### config.mk
export PLATFORM = ihp-sg13g2
export DESIGN_NAME = serial_subtractor
export DESIGN_NICKNAME = d
export VERILOG_FILES = /design/src/rtl/serial_subtractor.sv
export SDC_FILE = /design/constraint.sdc
export NUM_CORES = 1
export LEC_CHECK = 0
export ABC_AREA = 1
export BUFFER_PORTS_ARGS = -buffer_cell sg13g2_buf_2
export CAP_MARGIN = 20
export CORE_AREA = 18 18 81 84
export CTS_BUF_LIST = sg13g2_buf_8 sg13g2_buf_16
export CTS_CLUSTER_SIZE = 5
export DETAILED_ROUTE_END_ITERATION = 10
export DIE_AREA = 0 0 99 102
export PLACE_DENSITY = 0.65
export SLEW_MARGIN = 20
export SYNTH_ARGS = -nofsm -noshare
export SYNTH_HDL_FRONTEND = slang
export SYNTH_SLANG_ARGS = --single-unit
### constraint.sdc
create_clock -name clk -period 1 [get_ports clk]
set_clock_uncertainty 0.05 [all_clocks]
set_input_delay 0.2 -clock clk [delete_from_list [all_inputs] [get_ports clk]]
set_output_delay 0.2 -clock clk [all_outputs]
set_load 0.005 [all_outputs]
### src/rtl/serial_subtractor.sv
// Bit-serial subtractor: X - Y - Bin over WIDTH bits, LSB first, one bit per accepted cycle.
// Optional signed-overflow output enabled by defining SERIAL_SUB_OVF_EN.
module serial_subtractor #(
    parameter int unsigned WIDTH = 8
) (
    input  logic             clk,
    input  logic             rst_n,
    input  logic             start,
    input  logic             bin,
    input  logic             in_valid,
    input  logic             x,
    input  logic             y,
    output logic             busy,
    output logic             diff_valid,
    output logic             diff_bit,
    output logic             done,
    output logic [WIDTH-1:0] diff_word,
    output logic             bout,
    output logic             zero
`ifdef SERIAL_SUB_OVF_EN
    ,
    output logic             ovf
`endif
);

    localparam int unsigned CW = (WIDTH > 1) ? $clog2(WIDTH) : 1;

    typedef enum logic [1:0] {
        IDLE = 2'd0,
        RUN  = 2'd1,
        DONE = 2'd2
    } state_t;

    state_t           state, state_nxt;
    logic             borrow, borrow_nxt;
    logic [CW-1:0]    count, count_nxt;
    logic             busy_nxt, diff_valid_nxt, diff_bit_nxt, done_nxt;
    logic [WIDTH-1:0] diff_word_nxt;
    logic             bout_nxt, zero_nxt;
    logic             d_c, b_c;
    logic [WIDTH-1:0] shifted_c;

    // Full-subtractor cell on the current pair and the running borrow
    assign d_c       = x ^ y ^ borrow;
    assign b_c       = (~x & y) | (~(x ^ y) & borrow);
    assign shifted_c = {d_c, diff_word[WIDTH-1:1]};

`ifdef SERIAL_SUB_OVF_EN
    logic ovf_nxt;
`endif

    always_comb begin
        state_nxt      = state;
        borrow_nxt     = borrow;
        count_nxt      = count;
        diff_valid_nxt = 1'b0;
        diff_bit_nxt   = diff_bit;
        done_nxt       = 1'b0;
        diff_word_nxt  = diff_word;
        bout_nxt       = bout;
        zero_nxt       = zero;
`ifdef SERIAL_SUB_OVF_EN
        ovf_nxt        = ovf;
`endif
        case (state)
            IDLE: begin
                if (start) begin
                    state_nxt     = RUN;
                    borrow_nxt    = bin;
                    count_nxt     = '0;
                    diff_word_nxt = '0;
                end
            end
            RUN: begin
                if (in_valid) begin
                    diff_bit_nxt   = d_c;
                    diff_valid_nxt = 1'b1;
                    diff_word_nxt  = shifted_c;
                    borrow_nxt     = b_c;
                    count_nxt      = count + CW'(1);
                    // Final pair: publish the end-of-word results alongside done
                    if (count == CW'(WIDTH - 1)) begin
                        state_nxt = DONE;
                        done_nxt  = 1'b1;
                        bout_nxt  = b_c;
                        zero_nxt  = (shifted_c == '0);
`ifdef SERIAL_SUB_OVF_EN
                        ovf_nxt   = (x != y) && (d_c != x);
`endif
                    end
                end
            end
            DONE: begin
                state_nxt = IDLE;
            end
            default: begin
                state_nxt = IDLE;
            end
        endcase
        busy_nxt = (state_nxt == RUN);
    end

    always_ff @(posedge clk or negedge rst_n) begin
        if (!rst_n) begin
            state      <= IDLE;
            borrow     <= 1'b0;
            count      <= '0;
            busy       <= 1'b0;
            diff_valid <= 1'b0;
            diff_bit   <= 1'b0;
            done       <= 1'b0;
            diff_word  <= '0;
            bout       <= 1'b0;
            zero       <= 1'b0;
        end else begin
            state      <= state_nxt;
            borrow     <= borrow_nxt;
            count      <= count_nxt;
            busy       <= busy_nxt;
            diff_valid <= diff_valid_nxt;
            diff_bit   <= diff_bit_nxt;
            done       <= done_nxt;
            diff_word  <= diff_word_nxt;
            bout       <= bout_nxt;
            zero       <= zero_nxt;
        end
    end

`ifdef SERIAL_SUB_OVF_EN
    always_ff @(posedge clk or negedge rst_n) begin
        if (!rst_n) begin
            ovf <= 1'b0;
        end else begin
            ovf <= ovf_nxt;
        end
    end
`endif

endmodule

Yosys cells after proc, flatten, opt, wreduce, memory -nomap -nowiden
Index checks and enable logic that the tools add are counted.
{"block": "totals", "reg_bits": 20, "wordCells": 47, "input_bits": 7, "output_inout_bits": 14}
{"block": "op_classes", "eq_ne": 5, "reduce_logical": 6, "n_addsub": 1, "n_mux": 18, "n_bitwise": 7}
{"operator": "two-way mux 8 bit", "count": 2}
{"operator": "case mux 8 bit (2 select lines)", "count": 1}
{"operator": "logical NOT 8 bit", "count": 1}
{"operator": "two-way mux 1 bit", "count": 7}
{"operator": "two-way mux 2 bit", "count": 3}
{"operator": "two-way mux 3 bit", "count": 2}
{"operator": "case mux 3 bit (2 select lines)", "count": 1}
{"operator": "AND reduction 3 bit", "count": 2}
{"operator": "equality test 2 x 1 -> 1 bit (second input constant)", "count": 2}
{"operator": "inequality test 2 bit (second input constant)", "count": 2}
{"operator": "case mux 2 bit (2 select lines)", "count": 1}
{"operator": "adder 3 x 1 -> 3 bit (second input constant)", "count": 1}
{"operator": "equality test 3 bit (second input constant)", "count": 1}
{"operator": "AND 1 bit", "count": 2}
{"operator": "logical NOT 2 bit", "count": 1}
{"operator": "NOT 1 bit", "count": 2}
{"operator": "case mux 1 bit (2 select lines)", "count": 1}
{"operator": "AND reduction 2 bit", "count": 1}
{"operator": "nonzero test 2 bit", "count": 1}
{"operator": "XOR 1 bit", "count": 2}
{"operator": "OR 1 bit", "count": 1}

Longest topological paths before layout
{"block": "logic_depth", "word_depth": 6, "depth_mapped": 7, "ltp_nobuf": 7}

Worst setup path before layout
OpenSTA, ideal clock, no wires.
{"block": "synth_path", "path_type": "register to register", "from": "register, netlist name done", "to": "register diff_word[0]", "setup_slack_ns": 0.161, "setup_time_ns": 0.127, "period_less_slack_ns": 0.839, "arrival_time_ns": 0.662, "required_time_ns": 0.823, "stages_incl_launch_ff": 7, "path_buffers": 1, "path_cell_list": "dfrbpq_1 > inv_4 > nand2_2 > nor2b_2 > nor2_2 > buf_8 > o21ai_1"}
{"item": "end signal, assigned", "line_no": "123", "source": "diff_word <= diff_word_nxt;"}
{"item": "end, declared", "line_no": "17", "source": "output logic [WIDTH-1:0] diff_word,"}

==> impl_metrics.toml <==
[route]
vias = 712
antenna_left = 0
drc_errors = 0
drtIter0Drc = 30
drt_wl_total_um = 2760
routedWlPerCell_um = 20.1
vias_per_cell = 5.20
drtPass1Iterations = 4

[placed_design]
placed_cell_area_sq_um = 1750
dp_hpwl_um = 2120
place.gp.congestion = 0.472
portBuffers = 20

[yosys]
synth.distinct_cells = 15
synthCells = 100
syn_avg_cell_area_sq_um = 15.5
syn_area_sq_um = 1550
syn_nets = 107
yosysWarnings = 1
ys_seq_area_share_pct = 56.8
synth-seq-cells = 18

[sta]
finalHoldViolCount = 0
final.period_utilization_pct = 93.5
setup_viol = 0
tightest_slew_ps = 231
rsz0062_at_grt = "no"
relSlewSlack_pct = 90.8
fmaxAchievable_mhz = 1070
holdWs_ps = 175
tns_ps = 0
maxSlewViolCount = 0
fanout_violations = 0
fin_crit_ps = 935

[grt]
antenna_found_initial = 0
first_global_vias = 724
grt_use_metal2_pct = 11.3
grt.total_usage_pct = 4.29
grt_busiest_layer = "Metal2"
grt_max_degree = 9
metal4_usage_pct = 0
grt_pass1_wl_um = 4490
overflow = 0
grt_use_metal3_pct = 6.32

[setup_path]
cp_max_fo = 8
crit_chain = "inv_4 -> nand2_2 -> nor2b_2 -> nor2_2 -> buf_1 -> nor2_1 -> nand2_1 -> nand2_1"
cp_common_cell = "nand2_1"
start_kind = "flop"
path_class = "reg2reg"
end_kind = "flop"
cp.required_ps = 970
cp_slowest_cell = "dfrbpq_2"
slowest_delay_ps = 200
worstPathArrival_ps = 910

[clocking]
htreeDepth = 2
tritoncts = "done"
numCtsBuffers = 5
clk_latency_ps = 140
clk_pin_slew_ps = 30
cts_hold_buf = 0
cts_root_buf = "buf_8"
cts_sinks = 18
clockBufferDepth = 2

[finish]
final_common_cell = "nand2_1"
stdcell_area_sq_um = 1940
fin_nets = 144
final_cell_mix = "nand2_1, buf_2, dfrbpq_1, inv_1, nor2_1"
drive_gt1_share_pct = 26.3
area_growth_pct = 25.0
diodes = 0

[job]
cap_violations = 0

[power_and_ir_drop]
power.internal_mw = 2.18
power.static_leakage_nw = 138
power.share.switching_pct = 26.7
p_switching_mw = 0.793
clkPwrFrac_pct = 19.2
peakVddDrop_uv = 10600
p_comb_share_pct = 29.0
power.density_nw_per_um2 = 1530
pwr-share-seq_pct = 51.9

[die]
rows = 17
dieArea_sq_um = 10100
nWellTaps = 0
io_pins = 21
core_area_sq_um = 4010
initial_core_util_pct = 38.7
dieHeight_um = 102
die_w_um = 99

[status]
status = "completed"

[worst_hold_path]
hp-class = "in2reg"
synthesized netlist by cell type:
| cell | instances | area, sq um |
|---|---|---|
| o21ai_1 | 9 | 81.6 |
| nand2b_1 | 1 | 9.07 |
| dfrbpq_1 | 18 | 882 |
| nand2_1 | 30 | 218 |
| inv_4 | 1 | 10.9 |
| nand2_2 | 3 | 32.7 |
| buf_8 | 1 | 23.6 |
| a21oi_1 | 4 | 36.3 |
| nor2_1 | 12 | 87.1 |
| inv_1 | 12 | 65.3 |
| nor2b_2 | 1 | 12.7 |
| nand3_1 | 1 | 9.07 |
| xnor2_1 | 3 | 43.5 |
| nor2_2 | 2 | 21.8 |
| nor3_1 | 2 | 18.1 |
critical path, delay by kind of cell (launching register included):
kind	cells	cell delay, ps
buffers and inverters	2	130
AND/OR/NAND/NOR	6	430
flip-flops	1	200
cell families (layout without fill, tap and decap cells):
logic type                after synthesis  count (layout)  share of synthesized area, %
and+or+nand+nor                        52              52                          26.3
DFF                                    18              18                          56.8
buffers and inverters                  14              51                          6.43
AOI/OAI and AO/OA                      13              13                          7.60
xor gates and xnor gates                3               3                          2.81
layout make-up:
cell class / count / area, sq um
fillers: 247 / 2070
multi-input cells: 68 / 570
repair buffers: 31 / 279
clock inverters: 2 / 10.9
flip-flops and latches: 18 / 885
inverters: 13 / 76.2
clock buffers: 5 / 118
per-layer routing:
layer	wire length (um)	part of all wire [%]
Metal2	1560	56
Metal3	1150	42
Metal4	50	1.8
Metal5	0	0
metrics by stage:
step / total power, mW / worst slack, ps / instances / util (%)
finish: 2.97 / 64.9 / 137 / 48.4
global route: 3.17 / 10.3 / 137 / 48.4
CTS: 2.93 / 20.4 / 131 / 47.0
detailed placement: 2.35 / 25.2 / 124 / 43.8
global placement: 2.33 / 40.3 / 124 / 43.8
floorplan: 2.03 / 161 / 100 / -
flip-flops by register name (all words and copies together) (netlist names):
register / flops
zero: 1
done: 1
state: 1
count: 3
diff_valid: 1
diff_word: 8
borrow: 1
diff_bit: 1
bout: 1
path summary, 6_finish.rpt:
| check | startpoint | endpoint | slack (ps) | cells after the start |
|---|---|---|---|---|
| max | done | borrow | 60 | 8 |
| max reg2reg | done | borrow | 60 | 8 |
| min | in_valid | state[0] | 170 | 2 |
| min in group asynchronous | rst_n | done | 190 | 1 |
| max in group asynchronous | rst_n | diff_word[1] | 410 | 2 |
| min reg2reg | diff_word[0] | diff_word[0] | 230 | 2 |
power groups by stage:
| stage | registers [mW] | clock network, mW | logic (mW) |
|---|---|---|---|
| finish | 1.54 | 0.569 | 0.861 |
| global route | 1.58 | 0.616 | 0.981 |
| CTS | 1.54 | 0.582 | 0.806 |
| detailed placement | 1.55 | 0 | 0.803 |
| global placement | 1.54 | 0 | 0.785 |
| floorplan | 1.53 | 0 | 0.502 |
repair_timing:
action	CTS	global route
endpoints found under the setup margin	0	7
gates resized for setup	0	3
hold endpoints to repair	0	0
setup buffers	0	6
No activity file was read; power rests on OpenSTA's default activity.
